File: src/rtl/tmp_bitstream_decimator.sv
// Sigma-delta bitstream decimator for the temperature sensor loop.
// Optional second integrator (sinc2) enabled by defining TMP_DEC_CIC2_EN.
module tmp_bitstream_decimator #(
    parameter int OSR_LOG2   = 6,
    parameter int CONTINUOUS = 0
) (
    input  logic                    clk,
    input  logic                    reset,
    input  logic                    start,
    input  logic                    bit_stb,
    input  logic                    src_n,
    input  logic                    snk,
    output logic [2*OSR_LOG2+1:0]   code,
    output logic                    code_valid,
    input  logic                    code_ready,
    output logic                    busy,
    output logic                    err,
    output logic                    ovf
);

    localparam int AW = OSR_LOG2 + 2;
    localparam int CW = 2 * OSR_LOG2 + 2;
    localparam logic signed [AW-1:0] ONE = AW'(1);

    typedef enum logic [1:0] {
        IDLE,
        RUN,
        DONE
    } state_t;

    state_t               state;
    logic signed [AW-1:0] acc1;
    logic signed [AW-1:0] acc1_next;
    logic [OSR_LOG2-1:0]  cnt;
    logic signed [CW-1:0] result;
    logic                 take;
    logic                 last;
    logic                 clr;
    logic                 d_pos;
    logic                 d_neg;
    logic                 d_ill;
    logic                 load;

    // Decode the sample decision and the post-update first integrator.
    always_comb begin
        take      = (state == RUN) && bit_stb;
        d_pos     = !src_n && !snk;
        d_neg     = src_n && snk;
        d_ill     = !src_n && snk;
        last      = take && (cnt == '1);
        clr       = ((state == IDLE) && start) ||
                    ((state == DONE) && (CONTINUOUS != 0));
        load      = !code_valid || code_ready;
        acc1_next = acc1;
        if (d_pos) begin
            acc1_next = acc1 + ONE;
        end else if (d_neg) begin
            acc1_next = acc1 - ONE;
        end
    end

`ifdef TMP_DEC_CIC2_EN
    logic signed [CW-1:0] acc2;
    logic signed [CW-1:0] acc2_next;

    // Second integrator accumulates the running first-integrator value.
    always_comb begin
        acc2_next = acc2 + {{(CW-AW){acc1_next[AW-1]}}, acc1_next};
    end

    // Second integrator register, cleared with the window.
    always_ff @(posedge clk or posedge reset) begin
        if (reset) begin
            acc2 <= '0;
        end else if (clr) begin
            acc2 <= '0;
        end else if (take) begin
            acc2 <= acc2_next;
        end
    end

    assign result = acc2;
`else
    assign result = {{(CW-AW){acc1[AW-1]}}, acc1};
`endif

    // Window FSM with first integrator, counter and registered outputs.
    always_ff @(posedge clk or posedge reset) begin
        if (reset) begin
            state      <= IDLE;
            acc1       <= '0;
            cnt        <= '0;
            code       <= '0;
            code_valid <= 1'b0;
            busy       <= 1'b0;
            err        <= 1'b0;
            ovf        <= 1'b0;
        end else begin
            if (code_valid && code_ready) begin
                code_valid <= 1'b0;
            end
            unique case (state)
                IDLE: begin
                    if (start) begin
                        acc1  <= '0;
                        cnt   <= '0;
                        err   <= 1'b0;
                        busy  <= 1'b1;
                        state <= RUN;
                    end
                end
                RUN: begin
                    if (take) begin
                        acc1 <= acc1_next;
                        cnt  <= cnt + 1'b1;
                        if (d_ill) begin
                            err <= 1'b1;
                        end
                        if (last) begin
                            state <= DONE;
                        end
                    end
                end
                DONE: begin
                    if (load) begin
                        code       <= result;
                        code_valid <= 1'b1;
                    end else begin
                        ovf <= 1'b1;
                    end
                    if (CONTINUOUS != 0) begin
                        acc1  <= '0;
                        cnt   <= '0;
                        state <= RUN;
                    end else begin
                        busy  <= 1'b0;
                        state <= IDLE;
                    end
                end
                default: begin
                    state <= IDLE;
                end
            endcase
        end
    end

endmodule

File: config.mk
export PLATFORM = asap7
export DESIGN_NAME = tmp_bitstream_decimator
export DESIGN_NICKNAME = d
export VERILOG_FILES = /design/src/rtl/tmp_bitstream_decimator.sv
export SDC_FILE = /design/constraint.sdc
export NUM_CORES = 1
export LEC_CHECK = 0
export BUFFER_PORTS_ARGS = -buffer_cell BUFx4_ASAP7_75t_R
export CORE_MARGIN = 2
export CORE_UTILIZATION = 55
export CORNER = BC
export DETAILED_ROUTE_END_ITERATION = 10
export PLACE_DENSITY_LB_ADDON = 0.2
export SYNTH_ARGS = -nofsm -noshare
export SYNTH_HDL_FRONTEND = slang
export SYNTH_SLANG_ARGS = --single-unit
File: constraint.sdc
# times in ps, capacitances in fF
create_clock -name clk -period 240 [get_ports clk]
set_input_delay 36 -clock clk [delete_from_list [all_inputs] [get_ports clk]]
set_output_delay 36 -clock clk [all_outputs]
set_load 1 [all_outputs]
After elaboration in Yosys (flattened, before gate mapping)
Index checks and enable logic that the tools add are counted.
{ "op_classes": {"n_lt_le_gt_ge": 0, "n_bitwise": 1, "eq_ne": 8, "mux": 21, "multipliers": 0, "n_shift": 0, "n_div": 0, "add_sub_neg": 3, "n_reduce_logical": 20} }
{ "ops": {"columns": ["cell", "n"], "rows": [
  ["$mux 8", 4],
  ["$pmux 8 s2", 1],
  ["$mux 6", 2],
  ["$pmux 6 s2", 1],
  ["$add 8x2->8 const B", 1],
  ["$ne 2x2->1 const B", 4],
  ["$reduce_and 4->1", 2],
  ["$sub 8x2->8 const B", 1],
  ["$mux 1", 7],
  ["$add 6x1->6 const B", 1],
  ["$eq 6x6->1 const B", 1],
  ["$logic_and 1x1->1", 6],
  ["$mux 2", 3],
  ["$reduce_and 2->1", 3],
  ["$reduce_and 3->1", 2],
  ["$pmux 1 s2", 2],
  ["$pmux 2 s2", 1],
  ["$reduce_bool 2->1", 2],
  ["$logic_not 1->1", 3],
  ["$ne 3x3->1 const B", 1],
  ["$eq 2x1->1 const B", 1],
  ["$eq 2x2->1 const B", 1],
  ["$logic_not 2->1", 1],
  ["$logic_or 1x1->1", 1],
  ["$not 1->1", 1]
]} }
{ "totals": {"latch_bits": 0, "word_cells": 61, "out_inout_bits": 18, "mem_bits_ro": 0, "mem_bits_rw": 0, "n_memories": 0, "inputBits": 7, "reg_bits": 28} }

Longest topological paths before layout
Gate-level depths: netlist of the first run.
{ "depth": {"word_depth": 6, "mapped_depth": 8, "mapped_depth_nobuf": 8} }

Worst setup path before layout of the first run
No wires, ideal clock.
{ "synth_path": {"path_kind": "reg-to-reg", "start": "reg state[1]", "end": "reg cnt[3]", "setup_slack_ps": 57.9, "synth_period_minus_slack_ps": 182.1, "path_stages_with_launch": 7, "t_arrival_ps": 167.4, "required_ps": 225.3, "setup_time_ps": 14.7, "n_path_buf": 1, "path_cell_list": "DFFASRHQNx1 -> BUFx4f -> NAND3x1 -> OA31x2 -> OR3x2 -> XOR2x2 -> AND2x2"} }
{ "synth_between": {"elab_chain_cells": 4, "elab_cells_between_ends": 8, "classes_between": "eq/ne: 3; mux: 1; reduce/logical: 4"} }
{ "synth_rtl": {"columns": ["item", "line_no", "text"], "rows": [
  ["start: declaration", "31", "state_t state;"],
  ["start signal: assignment", "90", "state <= IDLE;"],
  ["start signal: assignment", "109", "state <= RUN;"],
  ["start signal: assignment", "120", "state <= DONE;"],
  ["$eq 2x1->1", "46, 102", null],
  ["$logic_and 1x1->1", "46", "take = (state == RUN) && bit_stb;"],
  ["$ne 2x2->1 (no line)", null, null],
  ["$reduce_and 3->1 (no line)", null, null],
  ["end signal: assignment", "115", "cnt <= cnt + 1'b1;"],
  ["end: declaration", "34", "logic [OSR_LOG2-1:0] cnt;"]
]} }
Several ways; a longest one is shown, not always the timed one.
A chain may end at the register's enable or synchronous reset.

Worst setup path in the final report of the first run
{ "layout_path": {"start": "reg state[0]", "end": "reg acc1[6]"} }
{ "layout_between": {"elab_chain_cells": 4, "elab_cells_between_ends": 9, "classes_between": "eq/ne: 4; mux: 1; reduce/logical: 4"} }
{ "layout_rtl": {"columns": ["item", "line_no", "text"], "rows": [
  ["$eq 2x1->1", "46, 102", null],
  ["$logic_and 1x1->1", "46", null],
  ["$ne 2x2->1 (no line)", null, null],
  ["$reduce_and 4->1 (no line)", null, null],
  ["end signal: assignment", "114", "acc1 <= acc1_next;"],
  ["end: declaration", "32", "logic signed [AW-1:0] acc1;"]
]} }
Several ways; a longest one is shown, not always the timed one.

==> results.md, run 1 <==
- Max-slew violations: 0
- Via density: 6.19
- Crit path launch: state[0]
- Clock transition at path regs: 32 ps
- Max Clock Freq: 4.97 GHz
- Port bufs: 24
- P_int: 0.350 mW
- ANT cells: 0
- Overflow after GRT: 0
- Full die area: 111 µm²
- Nets@finish: 226
- Outcome: completed
- Tmin final: 201 ps
- Yosys top cell area share: 45.1%
- Grt M4 use: 1.30%
- IO Pins: 25
- Drt pass-1 iters: 3
- Leakage power: 14.4 nW
- CTS Buf Count: 3
- Chip height: 10.5 µm
- First-pass GRT wire length: 681 µm
- Vias in the first global route: 1,436
- Top cells by area, synth: DFFASRHQNx1, AO21x1, AND3x1, OA21x2, INVx1
- Post-synth cell types: 31
- Critical path required time: 266 ps
- Max-slew headroom: 44.1%
- Sequential area share after synthesis: 45.1%
- Max H-tree Level: 1
- Hold path start: start
- Top-count cell post-synth: DFFASRHQNx1
- Crit-path most repeated cell: OA211x2
- Most used routing layer: M2
- DRC: 0
- All-Layer GR Usage: 4.61%
- Clock root cell: BUFx2
- Global-route M3 utilization: 8.40%
- Avg Cell Area, Syn: 0.138 µm²
- Core area: 40.2 µm²
- Seq cells post-synth: 28
- RSZ-0062 raised after global routing: no
- WL per Instance: 1.54 µm
- Routability Congestion: 0.516
- Worst-Margin Slew: 179 ps
- Crit path max-delay cell type: DFFASRHQNx1
- Antenna viol nets, final: 0
- Initial DRC Count: 39
- CTS sink count: 28
- Synth Instances: 171
- Tcrit/Tclk final: 83.8%
- Kind of cell adding the most delay to the critical path: compound AO/OA/AOI/OAI gates
- Setup TNS: 0 ps
- Top post-synthesis cells by count: DFFASRHQNx1, INVx1, AO21x1, AND3x1, OA21x2
- Total number of vias: 1,627
- DP HPWL: 324 µm
- Final wirelength: 405 µm
- Slowest cell delay on critical path: 66 ps
- Combinational Power Share: 40.4%
- Final setup vio count: 0
- Die W: 10.5 µm
- FF-to-FF Start: state[0]
- GR M2 Demand/Resource: 11.3%
- Post_cts resized: 0
- Synthesis-to-layout area growth: 19.3%
- CP Launch Type: flip-flop
- Setup bufs post-CTS: 0
- Worst vdd rail ir drop: 0.00662 V
- Share of cells above drive strength 1: 30.4%
- Net Switching: 0.222 mW
- Syn. warnings: 1
- Clock Tree Buf Depth: 2
- Final Power: 0.572 mW
- Kind of critical path: reg2reg
- Clock Power Share: 15.3%
- Max-Cap Viols: 0
- Crit path DAT: 227 ps
- Clk_skew: 2.75 ps
- Hold_buf cts: 0
- Skew-Pair Late Insertion Delay: 37 ps
- Sequential Power Share: 44.3%
- CP max FO: 7
- Starting Density: 58.4%
- Min-delay worst type: in2reg
- WP buf/inv: 1
- Largest net degree at the start of global routing: 29
- Net switching fraction of the power: 38.8%
- Num rows: 23
- Cell Chain, Critical Path: INVx2, OA211x2, OA21x2, OA211x2, NOR2x2
- Final hold vios: 0
- Mapped cell area: 23.5 µm²
- CTS tree: done
- Asr flop ratio synth: 100%
- Worst setup EP type: flip-flop
- Most used DFF post-synth: DFFASRHQNx1
- Power Dens Cells: 20,400 nW/µm²
- Top cell type by total area after synthesis: DFFASRHQNx1
==> final cells by class <==
| type | count | area, µm² |
|---|---|---|
| Fill cell | 219 | 12.2 |
| Sequential cell | 28 | 10.6 |
| Multi-Input combinational cell | 104 | 10.6 |
| Timing Repair Buffer | 25 | 2.54 |
| Inverter | 28 | 1.34 |
| Tap cell | 46 | 1.34 |
| Tie cell | 28 | 1.22 |
| Clock buffer | 4 | 0.394 |
==> power groups by stage <==
stage                     combinational, mW  sequential [mW]  clock [mW]
after floorplan                       0.202            0.248           0
after global placement                0.225            0.255           0
after detailed placement              0.229            0.256           0
after CTS                             0.230            0.252      0.0890
after global routing                  0.241            0.256      0.0938
final                                 0.231            0.253      0.0877
==> through the flow <==
stage	cell area (µm²)	utilization, %	cells	setup WS (ps)	hold slack (ps)
after CTS	28.1	69.7	263	38.8	23.6
after global routing	28.1	69.7	263	31.2	22.3
after floorplan	24.7	-	198	57.9	35.9
after global placement	27.7	68.7	259	39.5	37.1
after detailed placement	27.7	68.7	259	33.5	38.2
final	28.1	69.7	263	38.8	24.5
==> layout by cell type, fill, tap and decap left out, drive strengths merged <==
master,synthesis,layout
AND2,8,8
AND3,16,16
AND5,1,1
AO21,17,17
AO22,1,1
AOI21,3,3
BUF,10,29
DFFASRHQN,28,28
FA,1,1
INV,28,28
NAND2,10,10
NAND3,1,1
NOR2,3,3
OA21,12,12
OA211,2,2
OA31,1,1
OAI21,9,9
OR2,6,6
OR3,5,5
OR4,1,1
OR5,4,4
TIEHI,1,28
XNOR2,1,1
XOR2,2,2
==> worst paths after layout <==
path,endpoint,slack [ps],cells past startpoint
max reg2reg,acc1[6],39,5
min in group asynchronous,code_valid,39,2
max in group asynchronous,state[0],164,2
min reg2reg,ovf,38,1
max,acc1[6],39,5
min,state[0],25,3
==> state kept, by name (all words and copies together), names as in the netlist <==
register / count
acc1: 8
busy: 1
cnt: 6
code: 8
code_valid: 1
err: 1
ovf: 1
state: 2
==> metal layers <==
layer / part of all wire [%] / routed length (µm) / vias to the layer above
M7: 0 / 0 / -
M6: 0 / 0 / 0
M5: 2.7 / 11 / 0
M4: 9.1 / 37 / 12
M3: 46 / 188 / 101
M2: 41 / 167 / 891
M1: - / - / 623
==> tightest hold or removal path, delay by kind of cell <==
family / cells / cell delay [ps]
buffers and inverters: 1 / 17
AND/OR/NAND/NOR: 1 / 12
AO/OA/AOI/OAI: 1 / 12
==> kinds of logic (layout without fill, tap and decap cells) <==
kind of cell,Yosys count,after routing,synth area share (%)
AO/OA/AOI/OAI,45,45,20.0
XOR/XNOR,3,3,2.05
adder cells (fa/ha/maj),1,1,0.868
buffers and inverters,38,57,9.61
flip-flops,28,28,45.1
other,1,28,0.186
AND/OR/NAND/NOR,55,55,22.2
Power figures use the tool's default switching activity.
==> run 2: changes to the inputs <==
CORE_UTILIZATION = 52   (was 55)
clock period = 180 ps   (was 240 ps; I/O delays follow)
==> run 2 against run 1 <==
Count of clock-buffer cells in the layout shrank 1; power grew 37%; via count grew 2.6%; die area grew 3.6%; first-iteration DRC count grew 31%; critical endpoint is now acc1[4].
==> results.md, run 2 (synthesis gave the netlist of run 1 again) <==
- Starting Density: 54.6%
- Crit path DAT: 203 ps
- Total number of vias: 1,669
- Antenna viol nets, final: 0
- IO Pins: 25
- CTS sink count: 28
- Clock transition at path regs: 32 ps
- # fillers: 234
- Vias in the first global route: 1,476
- DR top layer: M5
- Setup TNS: 0 ps
- Worst setup EP type: flip-flop
- All-Layer GR Usage: 4.75%
- Nets@finish: 243
- DRC: 0
- Worst vdd rail ir drop: 0.00559 V
- CTS Buf Count: 3
- Die W: 10.7 µm
- Fin cells: 281
- CP Launch Type: flip-flop
- Hold_buf cts: 0
- DP HPWL: 347 µm
- Inst Count DP: 273
- Critical path required time: 205 ps
- Most frequent cells in the layout: DFFASRHQNx1, TIEHIx1, INVx1
- Skew-Pair Late Insertion Delay: 37 ps
- Drt pass-1 iters: 2
- Routed wl M3: 202 µm
- Placed cell area: 29.0 µm²
- CP max FO: 4
- Core area: 43.0 µm²
- RSZ-0062 raised after global routing: yes
- Max Clock Freq: 5.61 GHz
- Largest net degree at the start of global routing: 29
- Max H-tree Level: 1
- Leakage power: 16.1 nW
- Final Util: 69.0%
- Via density: 5.94
- Power Dens Cells: 26,400 nW/µm²
- Port bufs: 24
- R2r endpoint: acc1[4]
- Share of cells above drive strength 1: 36.5%
- Clock Tree Buf Depth: 2
- FF-to-FF Start: acc1[1]
- Reg2reg setup slack: 2 ps
- Tcrit/Tclk final: 99.0%
- ANT cells: 0
- Final hold vios: 0
- Max-slew violations: 0
- Worst-Margin Slew: 63.3 ps
- Clk_skew: 3.26 ps
- WL per Instance: 1.54 µm
- Outcome: completed
- Final setup vio count: 0
- Max-Cap Viols: 0
- Design area: 29.7 µm²
- Final wirelength: 433 µm
- Clock root cell: BUFx2
- Worst reg2reg path depth: 6
- Routability Congestion: 0.501
- CTS tree: done
- Kind of critical path: reg2reg
- M2 wire length: 177 µm
- Tmin final: 178 ps
- Max-slew headroom: 80.2%
- Synthesis-to-layout area growth: 26.3%
- Full die area: 115 µm²
- Largest registers: acc1 x8, code x8, cnt x6
- Initial DRC Count: 51
- Overflow after GRT: 0
- First-pass GRT wire length: 713 µm
- Detail Route M4 WL: 44 µm
- Num rows: 24
- Min-delay worst type: in2async
- Final Power: 0.784 mW
- Chip height: 10.7 µm
[run 2: area by class of cell]
class / instances / area [µm²] / share of cell area [%]
clock buffer: 3 / 0.219 / 0.736
inverter: 28 / 1.34 / 4.52
multi-input combinational: 104 / 10.8 / 36.2
sequential: 28 / 10.6 / 35.7
tap: 48 / 1.40 / 4.71
tie: 28 / 1.22 / 4.12
timing repair buffer: 42 / 4.14 / 13.9
[run 2: what timing repair did]
action	CTS	global route
pin swaps	1	2
gates resized for setup	0	2
setup endpoints to repair	3	14
setup buffers	1	4
[run 2: power by group]
part           switching, mW  internal [mW]  total, mW
combinational          0.173          0.195      0.369
sequential            0.0637          0.263      0.326
clock                 0.0658         0.0230     0.0888
[run 2: worst max path at each step]
| stage | start | end | slack [ps] |
|---|---|---|---|
| floorplan | state[0] | acc1[6] | -0.5 |
| global placement | snk | acc1[4] | -6 |
| detailed placement | snk | acc1[4] | -9 |
| CTS | acc1[1] | acc1[4] | 0.3 |
| global route | acc1[1] | acc1[4] | -5 |
| finish | acc1[1] | acc1[4] | 2 |
[run 2: routing by layer]
layer | vias up | GRT usage (%)
M1 | 655 | -
M2 | 914 | 11.3
M3 | 91 | 9.11
M4 | 9 | 1.61
M5 | 0 | 1.11
M6 | 0 | 0
M7 | - | 0
[run 2: worst max-delay path: stages, from the launching register on]
cell	delay, ps
DFFASRHQNx1	57
FAx1	29
INVx1	11
AND3x1	21
AO22x2	18
AND3x1	18
AO21x1	12
[run 2: stage by stage]
step	worst slack (ps)	hold slack (ps)
2_1_floorplan	-0.494	35.9
3_3_place_gp	-5.95	37.2
3_5_place_dp	-8.90	38.2
4_1_cts	0.297	14.0
5_1_grt	-4.54	13.4
6_report	1.72	13.4
==> run 3: changes to the inputs <==
ABC_AREA = 1   (was unset)
==> run 3 against run 2 <==
Combinational power is 88% higher; routed wire length decreased by 2.5%; synthesized cell count is 4.1% higher; count of clock-buffer cells in the layout stayed put; clock skew increased by 0.80 ps; worst setup slack got worse by 1.1 ps; non-clock buffer count is the same; power increased by 48%.
==> results.md, run 3 <==
- Outcome: completed
- CP max FO: 4
- Full die area: 119 µm²
- Num rows: 24
- Asr flop ratio synth: 100%
- Reg2reg setup slack: 0.6 ps
- Initial DRC Count: 58
- Via density: 5.64
- Routability Congestion: 0.554
- Port bufs: 24
- IO Pins: 25
- WL per Instance: 1.45 µm
- Crit path to: acc1[5]
- Synthesis-to-layout area growth: 25.1%
- Antenna viol nets, final: 0
- CTS Buf Count: 3
- Critical path required time: 205 ps
- Tcrit/Tclk final: 99.7%
- Clock root cell: BUFx2
- Post_cts resized: 0
- Top post-synthesis cells by count: INVx1, DFFASRHQNx1, AO21x1, NOR2x1, NAND2x1
- Commonest non-fill, non-tap cell in the layout: INVx1
- Final Worst Setup Slack: 0.629 ps
- Overflow after GRT: 0
- Total number of vias: 1,642
- XOR/XNOR Fraction of Synth Area: 6.56%
- Largest family of logic cells by synthesized area: simple AND/OR/NAND/NOR gates
- Top cells by area, synth: DFFASRHQNx1, AO21x1, INVx1, NOR2x1, XOR2x2
- ANT cells: 0
- Post-synth cell types: 29
- Die W: 10.9 µm
- Final wirelength: 422 µm
- Kind of critical path: reg2reg
- Synth Instances: 178
- CP Launch Type: flip-flop
- Power Dens Cells: 37,600 nW/µm²
- Most frequent cells in the layout: INVx1, DFFASRHQNx1, TIEHIx1
- Compound-Gate Fraction of Synth Area: 17.7%
- Top-count cell post-synth: INVx1
- Worst setup EP type: flip-flop
- Area share of and/or/nand/nor cells after synthesis: 21.4%
- Clock Tree Buf Depth: 2
- DRC: 0
- Nets@finish: 252
- Max-slew headroom: 69.5%
- Yosys top cell area share: 43.0%
- Skew-Pair Late Insertion Delay: 39 ps
- RSZ-0062 raised after global routing: yes
- Leakage power: 16.0 nW
- CTS sink count: 28
- Top cell type by total area after synthesis: DFFASRHQNx1
- DP HPWL: 346 µm
- Syn. warnings: 1
- First-pass GRT wire length: 691 µm
- Sequential area share after synthesis: 43.0%
- Final Power: 1.16 mW
- Seq cells post-synth: 28
- Max-slew violations: 0
- Core area: 44.1 µm²
- Starting Density: 56.0%
- Largest registers: acc1 x8, code x8, cnt x6
- Max-Cap Viols: 0
- Clk_skew: 4.06 ps
- Final setup vio count: 0
- R2r endpoint: acc1[5]
- Clock transition at path regs: 36 ps
- Most used DFF post-synth: DFFASRHQNx1
- Share of cells above drive strength 1: 31.3%
- Mapped cell area: 24.7 µm²
- CTS tree: done
- Placed cell area: 30.0 µm²
- Chip height: 10.9 µm
- Vias in the first global route: 1,483
- Drt pass-1 iters: 2
- Worst reg2reg path depth: 6
- Tmin final: 179 ps
- Max Clock Freq: 5.58 GHz
- Min-delay worst type: in2reg
- Worst vdd rail ir drop: 0.00704 V
- FF-to-FF Start: acc1[1]
- Pre-CTS setup slack: -2.99 ps
- Design area: 30.9 µm²
- Worst-Margin Slew: 97.7 ps
- Final hold vios: 0
- Largest net degree at the start of global routing: 29
- Max H-tree Level: 1
- Crit path launch: acc1[1]
- Crit path DAT: 204 ps
- All-Layer GR Usage: 4.34%
- Adder-cell share of the synthesized area: 0.827%
- Hold_buf cts: 0
- Avg Cell Area, Syn: 0.139 µm²
run 3: cell types whose count changed in the layout (fill, tap and decap cells not counted), moves of 3 or more:
| cell | delta |
|---|---|
| XOR2x2 | +6 |
| AND3x1 | -9 |
| OR2x2 | -5 |
| NAND2x2 | +3 |
| AND2x2 | -6 |
| OAI22x1 | +3 |
| NOR2x2 | +4 |
| INVx1 | +10 |
| NOR2x1 | +15 |
| OA21x2 | -8 |
| OR5x1 | -4 |
run 3: logic make-up (layout without fill, tap and decap cells):
logic type | after synthesis | count (layout)
fa+ha+maj | 1 | 1
buf+inv | 47 | 85
simple gates | 51 | 51
compound gates | 40 | 40
other cells | 1 | 28
flops | 28 | 28
xor+xnor | 10 | 10
run 3: area by class of cell:
type / instances / area [µm²]
fillers: 227 / 13.2
tie cells: 28 / 1.22
flip-flops and latches: 28 / 10.6
well taps: 48 / 1.40
clock inverters: 1 / 0.0729
repair buffers: 42 / 4.08
clock buffers: 3 / 0.219
multi-input cells: 102 / 11.5
inverters: 39 / 1.76
run 3: worst max-delay path, cell delays in order, from the launching register on:
cell         delay (ps)
DFFASRHQNx1          56
BUFx3                21
OR3x1                26
OA21x2               17
OAI21x1              10
XNOR2x2              26
OAI22x1               8
run 3: report_power, final:
part | total, mW | switching (mW) | internal (mW)
registers | 0.368 | 0.0672 | 0.301
logic | 0.694 | 0.350 | 0.344
clock network | 0.0983 | 0.0719 | 0.0264
total | 1.16 | 0.489 | 0.672
run 3: worst min path at each step:
stage,startpoint,depth (start not counted),endpoint
2_1_floorplan,code_ready,2,code_valid
3_3_place_gp,cnt[3],1,cnt[3]
3_5_place_dp,cnt[3],1,cnt[3]
4_1_cts,code_ready,3,code_valid
5_1_grt,code_ready,3,code_valid
6_report,code_ready,3,code_valid
run 3: metrics by stage:
| step | cells | hold slack, ps | utilization (%) | setup TNS (ps) |
|---|---|---|---|---|
| after CTS | 287 | 8.24 | 69.2 | 0 |
| after global placement | 281 | 43.5 | 68.1 | 0 |
| after floorplan | 205 | 34.6 | - | 0 |
| after detailed placement | 281 | 44.6 | 68.1 | -4.13 |
| final | 291 | 9.20 | 70.0 | 0 |
| after global routing | 291 | 7.14 | 70.0 | -17.5 |
run 3: metal layers:
layer	vias up	wire [µm]	track usage (%)	part of all wire, %
M7	-	0	0	0
M6	0	0	0	0
M5	0	8	0.989	1.9
M4	14	38	1.16	9.0
M3	100	206	8.53	49
M2	880	168	10.3	40
M1	648	-	-	-
run 3: repair_timing:
action	4_1_cts	5_1_grt
cloned	0	0
setup endpoints to repair	1	5
setup buffers	2	4
pin swaps	0	3
